## src/rtl/record_fn_queue_pkg.sv

```systemverilog
// Shared types for the record function queue: function modes, section states
// and the mode legality helper used by the top level.
package record_fn_queue_types;

  typedef enum logic [1:0] {
    FN_WRAP = 2'd0,
    FN_SAT  = 2'd1,
    FN_MAX  = 2'd2
  } fn_mode_t;

  typedef enum logic {
    run   = 1'b0,
    flush = 1'b1
  } record_fn_queue_SECTIONS;

  localparam int MODE_MIN = 0;
  localparam int MODE_MAX = 2;

  // Out-of-range MODE values fall back to the plain wrapping sum.
  function automatic fn_mode_t to_fn_mode(input int mode);
    if (mode < MODE_MIN || mode > MODE_MAX) return FN_WRAP;
    case (mode)
      1:       return FN_SAT;
      2:       return FN_MAX;
      default: return FN_WRAP;
    endcase
  endfunction

endpackage

```

## src/rtl/record_fn_queue_alu.sv

```systemverilog
// Combinational per-record function: wrap sum, saturating sum or max(y, x>=0),
// with a flag telling whether a clamp was applied to this record.
module record_fn_alu
  import record_fn_queue_types::*;
#(
  parameter int       DATA_W = 32,
  parameter fn_mode_t MODE   = FN_WRAP
) (
  input  logic [DATA_W-1:0] x_i,
  input  logic [DATA_W-1:0] y_i,
  output logic [DATA_W-1:0] result_o,
  output logic              clamped_o
);

  // Two guard bits: y up to 2^W-1 plus x up to 2^(W-1)-1 overflows W+1 signed bits.
  logic [DATA_W+1:0] x_ext;
  logic [DATA_W+1:0] y_ext;
  logic [DATA_W+1:0] sum;
  logic [DATA_W-1:0] x_pos;

  assign x_ext = {{2{x_i[DATA_W-1]}}, x_i};
  assign y_ext = {2'b00, y_i};
  assign sum   = x_ext + y_ext;
  assign x_pos = x_i[DATA_W-1] ? '0 : x_i;

  always_comb begin
    result_o  = sum[DATA_W-1:0];
    clamped_o = 1'b0;
    case (MODE)
      FN_SAT: begin
        if (sum[DATA_W+1]) begin
          result_o  = '0;
          clamped_o = 1'b1;
        end else if (sum[DATA_W]) begin
          result_o  = '1;
          clamped_o = 1'b1;
        end
      end
      FN_MAX: begin
        result_o  = (y_i > x_pos) ? y_i : x_pos;
        clamped_o = x_i[DATA_W-1];
      end
      default: begin
        result_o  = sum[DATA_W-1:0];
        clamped_o = 1'b0;
      end
    endcase
  end

endmodule

```

## src/rtl/record_fn_queue.sv

```systemverilog
// Record function block with a DEPTH-entry result FIFO between sync/notify
// input and output ports; flush clears buffered results but keeps a same-edge push.
module record_fn_queue
  import record_fn_queue_types::*;
#(
  parameter int DATA_W = 32,
  parameter int DEPTH  = 4,
  parameter int MODE   = 0
) (
  input  logic                    clk_i,
  input  logic                    rst_ni,
  input  logic [DATA_W-1:0]       b_in_x_i,
  input  logic [DATA_W-1:0]       b_in_y_i,
  input  logic                    b_in_sync_i,
  output logic                    b_in_notify_o,
  output logic [DATA_W-1:0]       b_out_o,
  input  logic                    b_out_sync_i,
  output logic                    b_out_notify_o,
  input  logic                    flush_i,
  output logic                    sat_event_o,
  output logic [$clog2(DEPTH):0]  level_o
);

  localparam int PW = $clog2(DEPTH);
  localparam int LW = PW + 1;
  localparam fn_mode_t FN_MODE = to_fn_mode(MODE);

  logic [DATA_W-1:0] mem_q [DEPTH];
  logic [DATA_W-1:0] mem_d [DEPTH];
  logic [PW-1:0]     wr_ptr_q, wr_ptr_d;
  logic [PW-1:0]     rd_ptr_q, rd_ptr_d;
  logic [LW-1:0]     level_q, level_d;
  logic              in_notify_q, out_notify_q;
  logic              sat_q;
  record_fn_queue_SECTIONS section_q, section_d;

  logic              push, pop;
  logic [DATA_W-1:0] alu_result;
  logic              alu_clamped;

  record_fn_alu #(
    .DATA_W (DATA_W),
    .MODE   (FN_MODE)
  ) u_alu (
    .x_i       (b_in_x_i),
    .y_i       (b_in_y_i),
    .result_o  (alu_result),
    .clamped_o (alu_clamped)
  );

  assign push = b_in_sync_i & in_notify_q;
  assign pop  = b_out_sync_i & out_notify_q;

  always_comb begin
    section_d = section_q;
    case (section_q)
      run:     if (flush_i) section_d = flush;
      flush:   section_d = run;
      default: section_d = run;
    endcase
  end

  always_comb begin
    mem_d    = mem_q;
    wr_ptr_d = wr_ptr_q;
    rd_ptr_d = rd_ptr_q;
    level_d  = level_q;
    if (flush_i) begin
      // Restart at slot 0; a same-edge pop just drops a result that is cleared anyway.
      rd_ptr_d = '0;
      wr_ptr_d = push ? PW'(1) : '0;
      level_d  = push ? LW'(1) : '0;
      if (push) mem_d[0] = alu_result;
    end else begin
      if (push) begin
        mem_d[wr_ptr_q] = alu_result;
        wr_ptr_d        = wr_ptr_q + PW'(1);
      end
      if (pop) rd_ptr_d = rd_ptr_q + PW'(1);
      level_d = level_q + LW'(push) - LW'(pop);
    end
  end

  always_ff @(posedge clk_i or negedge rst_ni) begin
    if (!rst_ni) begin
      for (int i = 0; i < DEPTH; i++) mem_q[i] <= '0;
      wr_ptr_q     <= '0;
      rd_ptr_q     <= '0;
      level_q      <= '0;
      in_notify_q  <= 1'b1;
      out_notify_q <= 1'b0;
      sat_q        <= 1'b0;
      section_q    <= run;
    end else begin
      mem_q        <= mem_d;
      wr_ptr_q     <= wr_ptr_d;
      rd_ptr_q     <= rd_ptr_d;
      level_q      <= level_d;
      in_notify_q  <= (level_d < LW'(DEPTH));
      out_notify_q <= (level_d != '0);
      sat_q        <= push & alu_clamped;
      section_q    <= section_d;
    end
  end

  assign b_in_notify_o  = in_notify_q;
  assign b_out_notify_o = out_notify_q;
  assign b_out_o        = mem_q[rd_ptr_q];
  assign sat_event_o    = sat_q;
  assign level_o        = level_q;

endmodule

```

## config.mk

```make
export PLATFORM = asap7
export DESIGN_NAME = record_fn_queue
export DESIGN_NICKNAME = d
export VERILOG_FILES = /design/src/rtl/record_fn_queue_pkg.sv /design/src/rtl/record_fn_queue_alu.sv /design/src/rtl/record_fn_queue.sv
export SDC_FILE = /design/constraint.sdc
export NUM_CORES = 1
export LEC_CHECK = 0
export BUFFER_PORTS_ARGS = -buffer_cell BUFx4_ASAP7_75t_R
export CAP_MARGIN = 15
export CORE_UTILIZATION = 56
export CORNER = TC
export CTS_BUF_LIST = BUFx4_ASAP7_75t_R
export CTS_CLUSTER_SIZE = 12
export DETAILED_ROUTE_END_ITERATION = 7
export PLACE_DENSITY = 0.89
export SLEW_MARGIN = 0
export SYNTH_ARGS = -nofsm -noshare
export SYNTH_HDL_FRONTEND = slang
export SYNTH_SLANG_ARGS = --single-unit
```

## constraint.sdc

```tcl
# times in ps, capacitances in fF
create_clock -name clk_i -period 370 [get_ports clk_i]
set_input_delay 37 -clock clk_i [delete_from_list [all_inputs] [get_ports clk_i]]
set_output_delay 37 -clock clk_i [all_outputs]
set_load 1 [all_outputs]
```

==> results of run 1 <==
final timing paths:
kind / cells past startpoint / slack (ps) / start / end
min reg2reg: 1 / 65 / mem_q[18] / mem_q[18]
max reg2reg: 9 / 39 / b_in_notify_o / b_out_notify_o
min in group clk_i: 4 / 18 / flush_i / level_o[1]
min: 3 / 4 / rst_ni / mem_q[78]
max: 4 / 12 / rd_ptr_q[0] / b_out_o[16]
max in group asynchronous: 4 / 278 / rst_ni / mem_q[3]
power breakdown:
| group | switching (mW) | internal, mW | total, mW |
|---|---|---|---|
| logic | 0.481 | 0.667 | 1.15 |
| registers | 0.137 | 0.728 | 0.865 |
| clock network | 0.155 | 0.114 | 0.269 |
metrics by stage:
step	hold slack, ps	instance area, sq um	total power [mW]	TNS [ps]	util (%)
floorplan	10.3	141	1.74	0	-
global placement	61.2	154	2.00	-84.3	64.4
detailed placement	61.3	154	2.02	-107	64.4
CTS	3.13	157	2.28	0	65.7
global route	1.88	157	2.36	-0.896	65.8
finish	4.39	157	2.28	0	65.8
logic make-up (layout without fill, tap and decap cells):
| group | after synthesis | in the layout | share of synthesized area [%] |
|---|---|---|---|
| AO/OA/AOI/OAI | 312 | 312 | 24.8 |
| AND/OR/NAND/NOR | 311 | 311 | 20.5 |
| buffers and inverters | 125 | 237 | 5.28 |
| adder cells (fa/ha/maj) | 30 | 30 | 3.02 |
| other | 2 | 138 | 0.0648 |
| XOR/XNOR | 66 | 66 | 7.87 |
| flip-flops | 137 | 137 | 38.5 |
metal layers:
layer,share of wire [%],vias to the layer above,routed length (um)
M1,-,3625,-
M2,33,5260,880
M4,13,76,345
M6,0,0,0
M7,0,-,0
M3,51,642,1340
M5,2.7,2,72
synthesized netlist by cell type (2+ instances only):
| cell | count | area share, % |
|---|---|---|
| AO221x1 | 5 | 0.54 |
| MAJx2 | 28 | 2.7 |
| AND2x2 | 74 | 4.8 |
| BUFx2 | 50 | 2.7 |
| OA31x2 | 2 | 0.32 |
| OA21x2 | 117 | 8.8 |
| XOR2x2 | 43 | 5.1 |
| OR4x1 | 3 | 0.23 |
| XOR2x1 | 2 | 0.26 |
| AOI21x1 | 10 | 0.86 |
| OR2x2 | 37 | 2.4 |
| AO211x2 | 2 | 0.35 |
| AO32x1 | 3 | 0.26 |
| OA211x2 | 38 | 3.3 |
| AND4x1 | 10 | 0.76 |
| OAI21x1 | 10 | 0.86 |
| FAx1 | 2 | 0.30 |
| AO21x1 | 108 | 7.0 |
| BUFx6f | 2 | 0.22 |
| AOI221x1 | 6 | 0.91 |
| INVx1 | 73 | 2.4 |
| NOR2x1 | 45 | 2.9 |
| AO31x2 | 5 | 0.86 |
| DFFASRHQNx1 | 137 | 38 |
| AND3x1 | 14 | 0.91 |
| NAND2x1 | 122 | 7.9 |
| AOI211x1 | 3 | 0.39 |
| NAND3x1 | 2 | 0.24 |
| XNOR2x2 | 20 | 2.4 |
state kept, by name, summed over array words and instances (netlist names):
name            count
rd_ptr_q            2
wr_ptr_q            2
b_in_notify_o       1
level_o             3
mem_q             128
b_out_notify_o      1
layout make-up:
type / count / area (sq um)
flip-flops and latches: 137 / 51.9
inverters: 73 / 3.19
multi-input cells: 719 / 75.9
clock inverters: 10 / 0.671
tie cells: 138 / 6.04
fillers: 1180 / 81.6
well taps: 114 / 3.32
clock buffers: 22 / 2.25
repair buffers: 132 / 13.6
critical path: cells and delay by family (launching register included):
kind	cells	cell delay, ps
buffers and inverters	2	75
AOI/OAI and AO/OA	2	75
DFF	1	78
timing repair:
action                                 CTS  global route
setup buffers                            0             1
gates resized for setup                  0             1
endpoints found under the hold margin   44             0
setup endpoints to repair                0            22
hold buffers                             5             0
==> results.json, run 1 <==
{
  "status": "completed",
  "ys_ff_latch": 137,
  "cts_tree": "built",
  "cp.required_ps": 333,
  "layout_setup_ws_ps": 12.3,
  "place_ws_ps": -13.9,
  "gr-usage-m2_pct": 24.7,
  "cpPeakStageDelay_ps": 78,
  "ant_nets": 0,
  "worst_clock_skew_ps": 5.20,
  "period_needed_ps": 358,
  "routed_wl_um": 2640,
  "area_growth_pct": 16.2,
  "dieArea_sq_um": 307,
  "hp-class": "in -> async",
  "drive_gt1_share_pct": 43.5,
  "gp_congestion": 0.570,
  "fmax_mhz": 2800,
  "dpl.cell_count": 1307,
  "layout_common_cells": "DFFASRHQNx1, TIEHIx1, BUFx4",
  "crit_type": "reg -> out",
  "synth_flop_cell": "DFFASRHQNx1",
  "drtIter0Drc": 256,
  "p_leak_nw": 115,
  "grt_use_m4_pct": 2.64,
  "grtUsageTotal_pct": 10.7,
  "ys_seq_area_share_pct": 38.5,
  "crit_chain": "BUFx24 -> OA211x2 -> AO21x1 -> BUFx4",
  "io_buffers": 105,
  "instances_no_fill": 1345,
  "syn_inst": 983,
  "place_hpwl_um": 1930,
  "drv_cap": 0,
  "fin_nets": 1289,
  "start_util_pct": 56.6,
  "row_count": 57,
  "numCtsBuffers": 17,
  "cp-start-kind": "flip-flop",
  "clk_path_buf_depth": 2,
  "grt.m3_usage_pct": 22.1,
  "critical_path.slowest_cell": "DFFASRHQNx1",
  "clkSinkCount": 137,
  "peakVddDrop_mv": 6.19,
  "clk_pin_slew_ps": 23,
  "grt_pass1_wl_um": 4280,
  "core_area_sq_um": 239,
  "grt_max_degree": 97,
  "die_x_um": 17.5,
  "postSynth.asyncResetShare_pct": 100,
  "cts_max_level": 4,
  "globalRouteOverflowTotal": 0,
  "wl_per_cell_um": 1.96,
  "diodes": 0,
  "crit_fanout": 96,
  "die_y_um": 17.5,
  "setup_violations": 0,
  "slew_headroom_pct": 61.8,
  "synth.cell_area_sq_um": 135,
  "yosysUniqueCellTypes": 39,
  "avgSynthCellArea_sq_um": 0.137,
  "clkLatencyLatePin_ps": 75,
  "maxSlewViolCount": 0,
  "first_global_vias": 9099,
  "ios": 107,
  "vias": 9605,
  "worst_pin_slew_ps": 122,
  "hold_viol_final": 0,
  "drc": 0,
  "ys.warnings.count": 1,
  "layout_worst_path_cycle_share_pct": 96.7,
  "p_per_area_nw_per_um2": 14500,
  "vias_per_cell": 7.14,
  "worst_setup_path_end_kind": "output pin",
  "grt_busiest_layer": "M2",
  "worst_ep_arrival_time_ps": 321,
  "cts_root_buffer": "BUFx4",
  "first_pass_iters": 4
}
No activity file was read; power rests on OpenSTA's default activity.
==> run 2, diff against run 1 <==
- ABC_AREA: unset -> 1
- CAP_MARGIN: 15 -> unset
- PLACE_DENSITY: 0.89 -> 0.88
==> run 2 against run 1 <==
  * Worst setup slack lost 3.3 ps
  * Wire length grew 17%
  * Maximum frequency shrank 0.91%
  * Worst hold slack lost 2.8 ps
  * Critical path depth grew 1
  * Via count grew 13%
  * Sequential share of layout area shrank 3.5 points
  * Global-route usage grew 0.61 points
  * Cell count grew 16%
  * Utilization shrank 1.3 points
  * Clock power shrank 2%
  * Combinational power is essentially flat
==> results.json, run 2 <==
{
  "core_area_sq_um": 272,
  "cpMostUsedCell": "AO21x1",
  "crit_buf_inv": 2,
  "clk_path_buf_depth": 2,
  "postLayoutCoreUtil_pct": 64.5,
  "first_global_vias": 10300,
  "vias_per_cell": 6.99,
  "place_area_sq_um": 172,
  "cts_tree": "built",
  "crit_fanout": 65,
  "syn_inst": 1185,
  "yosysUniqueCellTypes": 27,
  "cts_max_level": 4,
  "final_common_cell": "AO21x1",
  "cp.required_ps": 333,
  "ys_seq_area_share_pct": 33.9,
  "yosysTopAreaCell": "DFFASRHQNx1",
  "setup_violations": 0,
  "n_fill_cell": 1397,
  "status": "completed",
  "worst_pin_slew_ps": 158,
  "grt_use_m4_pct": 2.60,
  "grt_busiest_layer": "M2",
  "largest_reg_flops": 128,
  "critical_path.slowest_cell": "DFFASRHQNx1",
  "gr-usage-m2_pct": 25.4,
  "cts_root_buffer": "BUFx4",
  "gp_congestion": 0.576,
  "grt_pass1_wl_um": 5040,
  "cpLargestDelayFamily": "buffers and inverters",
  "wl_per_cell_um": 1.98,
  "clkSinkCount": 137,
  "die_y_um": 18.6,
  "clkLatencyLatePin_ps": 75,
  "routed_wl_um": 3080,
  "layout_worst_path_cycle_share_pct": 97.6,
  "synth_flop_cell": "DFFASRHQNx1",
  "rsz0062_at_grt": "no",
  "drc": 0,
  "die_x_um": 18.6,
  "ant_nets": 0,
  "dpl.cell_count": 1520,
  "hold_viol_final": 0,
  "synth_top_area_share_pct": 33.9,
  "finalSetupTns_ps": 0,
  "fin_area_sq_um": 175,
  "diodes": 0,
  "grtUsageTotal_pct": 11.3,
  "postSynth.asyncResetShare_pct": 100,
  "slew_headroom_pct": 50.6,
  "synthTopCellsByCount": "AO21x1, AOI21x1, DFFASRHQNx1",
  "synth.top_cells.by_area": "DFFASRHQNx1, AOI21x1, AO21x1",
  "fin_nets": 1494,
  "globalRouteOverflowTotal": 0,
  "crit_type": "reg -> out",
  "dieArea_sq_um": 344,
  "grt.m3_usage_pct": 24.4,
  "synth.cell_area_sq_um": 153,
  "io_buffers": 105,
  "period_needed_ps": 361,
  "hp-class": "in -> async",
  "start_util_pct": 56.4,
  "peakVddDrop_mv": 9.91,
  "avgSynthCellArea_sq_um": 0.129,
  "layout_common_cells": "AO21x1, AOI21x1, DFFASRHQNx1, TIEHIx1, BUFx4",
  "place_ws_ps": 40.7,
  "numCtsBuffers": 17,
  "yosysMostFrequentCell": "AO21x1",
  "drtIter0Drc": 186,
  "p_per_area_nw_per_um2": 12700,
  "ys_ff_latch": 137,
  "first_pass_iters": 4,
  "clk_pin_slew_ps": 24,
  "grt_max_degree": 66,
  "cpPeakStageDelay_ps": 72,
  "ios": 107,
  "cp-start-kind": "flip-flop",
  "drive_gt1_share_pct": 27.2,
  "vias": 10900,
  "area_growth_pct": 14.3,
  "drv_cap": 0,
  "layout_setup_ws_ps": 9.02,
  "worst_setup_path_end_kind": "output pin",
  "row_count": 61,
  "instances_no_fill": 1558,
  "worst_ep_arrival_time_ps": 324,
  "maxSlewViolCount": 0,
  "place_hpwl_um": 2380,
  "p_leak_nw": 121,
  "largest_register": "mem_q",
  "ys.warnings.count": 1,
  "crit_chain": "BUFx8 -> AO21x1 -> AO21x1 -> NAND2x1 -> BUFx4",
  "fmax_mhz": 2770,
  "worst_clock_skew_ps": 5.40
}
[run 2: cell count changes in the layout (fill, tap and decap cells not counted), moves of 28 or more]
cell     delta
OA211x2    -38
AO21x1     +69
OAI21x1    +66
MAJx2      -28
OR2x2      -34
OA21x2    -116
AOI21x1   +140
NOR2x1     +72
INVx1      +30
[run 2: layout make-up]
cell class,count,area (sq um),share of cell area [%]
Tie cell,138,6.04,3.44
Inverter,120,5.51,3.14
Multi-Input combinational cell,877,92.1,52.5
Clock buffer,18,1.84,1.05
Sequential cell,137,51.9,29.6
Timing Repair Buffer,132,13.4,7.64
Clock inverter,14,1.04,0.590
Tap cell,122,3.56,2.03
[run 2: worst paths after layout]
| path | start | to | slack (ps) | cells after the start |
|---|---|---|---|---|
| worst max-delay path | rd_ptr_q[0] | b_out_o[26] | 9 | 5 |
| min in group clk_i | b_in_sync_i | level_o[0] | 9 | 3 |
| worst min-delay path | rst_ni | mem_q[55] | 2 | 2 |
| worst max register to register | b_in_notify_o | mem_q[118] | 65 | 8 |
| max in group asynchronous | rst_ni | mem_q[40] | 258 | 3 |
| worst min register to register | mem_q[39] | mem_q[39] | 56 | 1 |
[run 2: what timing repair did]
item / in CTS / in global routing
endpoints found under the hold margin: 61 / 1
setup buffers: 0 / 2
hold buffers: 3 / 1
gates resized for setup: 1 / 2
endpoints found under the setup margin: 1 / 11
[run 2: where the power goes]
part | internal (mW) | switching [mW]
logic | 0.567 | 0.563
clock network | 0.101 | 0.162
registers | 0.723 | 0.112
[run 2: per-layer routing]
layer / wire [um] / up-vias
M2: 986 / 5859
M1: - / 4165
M5: 77 / 0
M7: 0 / -
M3: 1620 / 787
M4: 398 / 75
M6: 0 / 0
[run 2: cell families after synthesis]
kind of cell | count (synthesis) | synth area share [%]
other | 2 | 0.0570
XOR/XNOR | 76 | 7.95
buffers and inverters | 169 | 6.05
flip-flops | 137 | 33.9
AO/OA/AOI/OAI | 407 | 27.5
adder cells (fa/ha/maj) | 2 | 0.266
AND/OR/NAND/NOR | 392 | 24.3
[run 2: stage by stage]
step	hold WS [ps]	power (mW)
after floorplan	10.3	1.71
after global routing	0.291	2.31
after detailed placement	56.8	1.97
after global placement	56.5	1.95
after CTS	1.43	2.23
final	1.56	2.23
==> run 3, diff against run 2 <==
- CORE_UTILIZATION: 56 -> 35
- CTS_BUF_LIST: BUFx4_ASAP7_75t_R -> unset
- PLACE_DENSITY: 0.88 -> 0.65
==> run 3 against run 2 <==
  * Cell count rose by 2.4%
  * Sequential power barely moved
  * Largest cell class unchanged
  * Utilization fell by 23 points
  * Largest power group unchanged
==> results.json, run 3 (synthesis results as in run 2) <==
{
  "cp.required_ps": 333,
  "cts_root_buffer": "BUFx4",
  "drv_cap": 0,
  "wl_per_cell_um": 2.12,
  "vias": 10700,
  "first_pass_iters": 3,
  "grt_pass1_wl_um": 5350,
  "clkLatencyLatePin_ps": 84,
  "row_count": 77,
  "period_needed_ps": 362,
  "peakVddDrop_mv": 4.22,
  "worst_ep_arrival_time_ps": 325,
  "gp_congestion": 0.574,
  "grt_max_degree": 66,
  "rsz0062_at_grt": "yes",
  "cp-start-kind": "flip-flop",
  "hp-class": "in -> reg",
  "cts_tree": "built",
  "clk_path_buf_depth": 2,
  "largest_reg_flops": 128,
  "crit_fanout": 65,
  "first_global_vias": 10200,
  "core_area_sq_um": 434,
  "drtIter0Drc": 190,
  "grtUsageTotal_pct": 7.97,
  "place_hpwl_um": 2650,
  "layout_worst_path_cycle_share_pct": 97.8,
  "routed_wl_um": 3390,
  "die_x_um": 22.9,
  "postLayoutCoreUtil_pct": 41.2,
  "area_growth_pct": 16.8,
  "drc": 0,
  "maxSlewViolCount": 0,
  "crit_type": "reg -> out",
  "n_fill_cell": 2190,
  "slew_headroom_pct": 47.3,
  "ios": 107,
  "fmax_mhz": 2760,
  "p_total_mw": 2.40,
  "vias_per_cell": 6.70,
  "clkSinkCount": 137,
  "diodes": 0,
  "worst_clock_skew_ps": 4.88,
  "hold_viol_final": 0,
  "worst_setup_path_end_kind": "output pin",
  "ant_nets": 0,
  "largest_register": "mem_q",
  "drive_gt1_share_pct": 27.5,
  "globalRouteOverflowTotal": 0,
  "p_per_area_nw_per_um2": 13400,
  "setup_violations": 0,
  "worst_pin_slew_ps": 168,
  "numCtsBuffers": 17,
  "holdWs_ps": 5.66,
  "layout_common_cells": "AO21x1, AOI21x1, DFFASRHQNx1, TIEHIx1",
  "fin_nets": 1501,
  "final_common_cell": "AO21x1",
  "p_leak_nw": 126,
  "start_util_pct": 35.3,
  "io_buffers": 105,
  "die_y_um": 22.9,
  "status": "completed",
  "dieArea_sq_um": 526,
  "cts_max_level": 4,
  "clk_pin_slew_ps": 15
}
-- run 3: cell types whose count changed in the layout (fill, tap and decap cells not counted) --
cell     previous run  this run
BUFx10              0        21
BUFx12f             1         0
BUFx2               4         7
BUFx3              19        21
BUFx4             123       106
BUFx6f              2         5
INVx2              22        16
INVx3               4         6
INVx5               2         1
-- run 3: layout make-up --
type	instances	area (sq um)	area share (%)
inverter	120	5.51	3.08
tie	138	6.04	3.37
timing repair buffer	139	14.0	7.81
multi-input combinational	877	92.1	51.4
clock buffer	22	4.36	2.43
sequential	137	51.9	29.0
clock inverter	9	0.729	0.407
tap	154	4.49	2.51
-- run 3: final timing paths --
kind                               end  cells past startpoint     startpoint  slack, ps
setup reg to reg            mem_q[118]                      8  b_in_notify_o         66
hold reg to reg              mem_q[39]                      1      mem_q[39]         56
setup / recovery           b_out_o[22]                      5    rd_ptr_q[0]          8
hold / removal              level_o[0]                      3    b_in_sync_i          6
min in group asynchronous   mem_q[112]                      4         rst_ni         10
max in group asynchronous    mem_q[98]                      5         rst_ni        243
-- run 3: critical path, stage by stage (launching register included) --
cell,delay (ps)
DFFASRHQNx1,65
BUFx10,40
AO21x1,37
AO21x1,25
NAND2x1,16
BUFx4,27
-- run 3: metrics by stage --
step                instance area (sq um)  setup WS, ps  std cells  TNS (ps)
floorplan                             159          72.8       1321         0
global placement                      173          36.6       1556         0
detailed placement                    173          37.2       1556         0
CTS                                   179          3.07       1595         0
global route                          179         -1.34       1596     -1.88
finish                                179          8.08       1596         0
-- run 3: what timing repair did --
item / in CTS / in global routing
resized for setup: 3 / 0
pin swaps: 0 / 0
endpoints found under the setup margin: 17 / 20
setup buffers: 1 / 1
hold endpoints to repair: 62 / 0
hold buffers: 7 / 0
-- run 3: metal layers --
metal  part of all wire [%]  GRT usage (%)  routed length, um
M6                        0              0                  0
M2                       39           18.3               1330
M7                        0              0                  0
M3                       51           16.8               1750
M4                      6.9           1.72                233
M5                      2.5           1.87                 85
-- run 3: power by group --
part           internal, mW  total, mW  switching (mW)
clock                 0.253      0.429           0.176
sequential            0.727      0.834           0.108
combinational         0.570       1.14           0.571
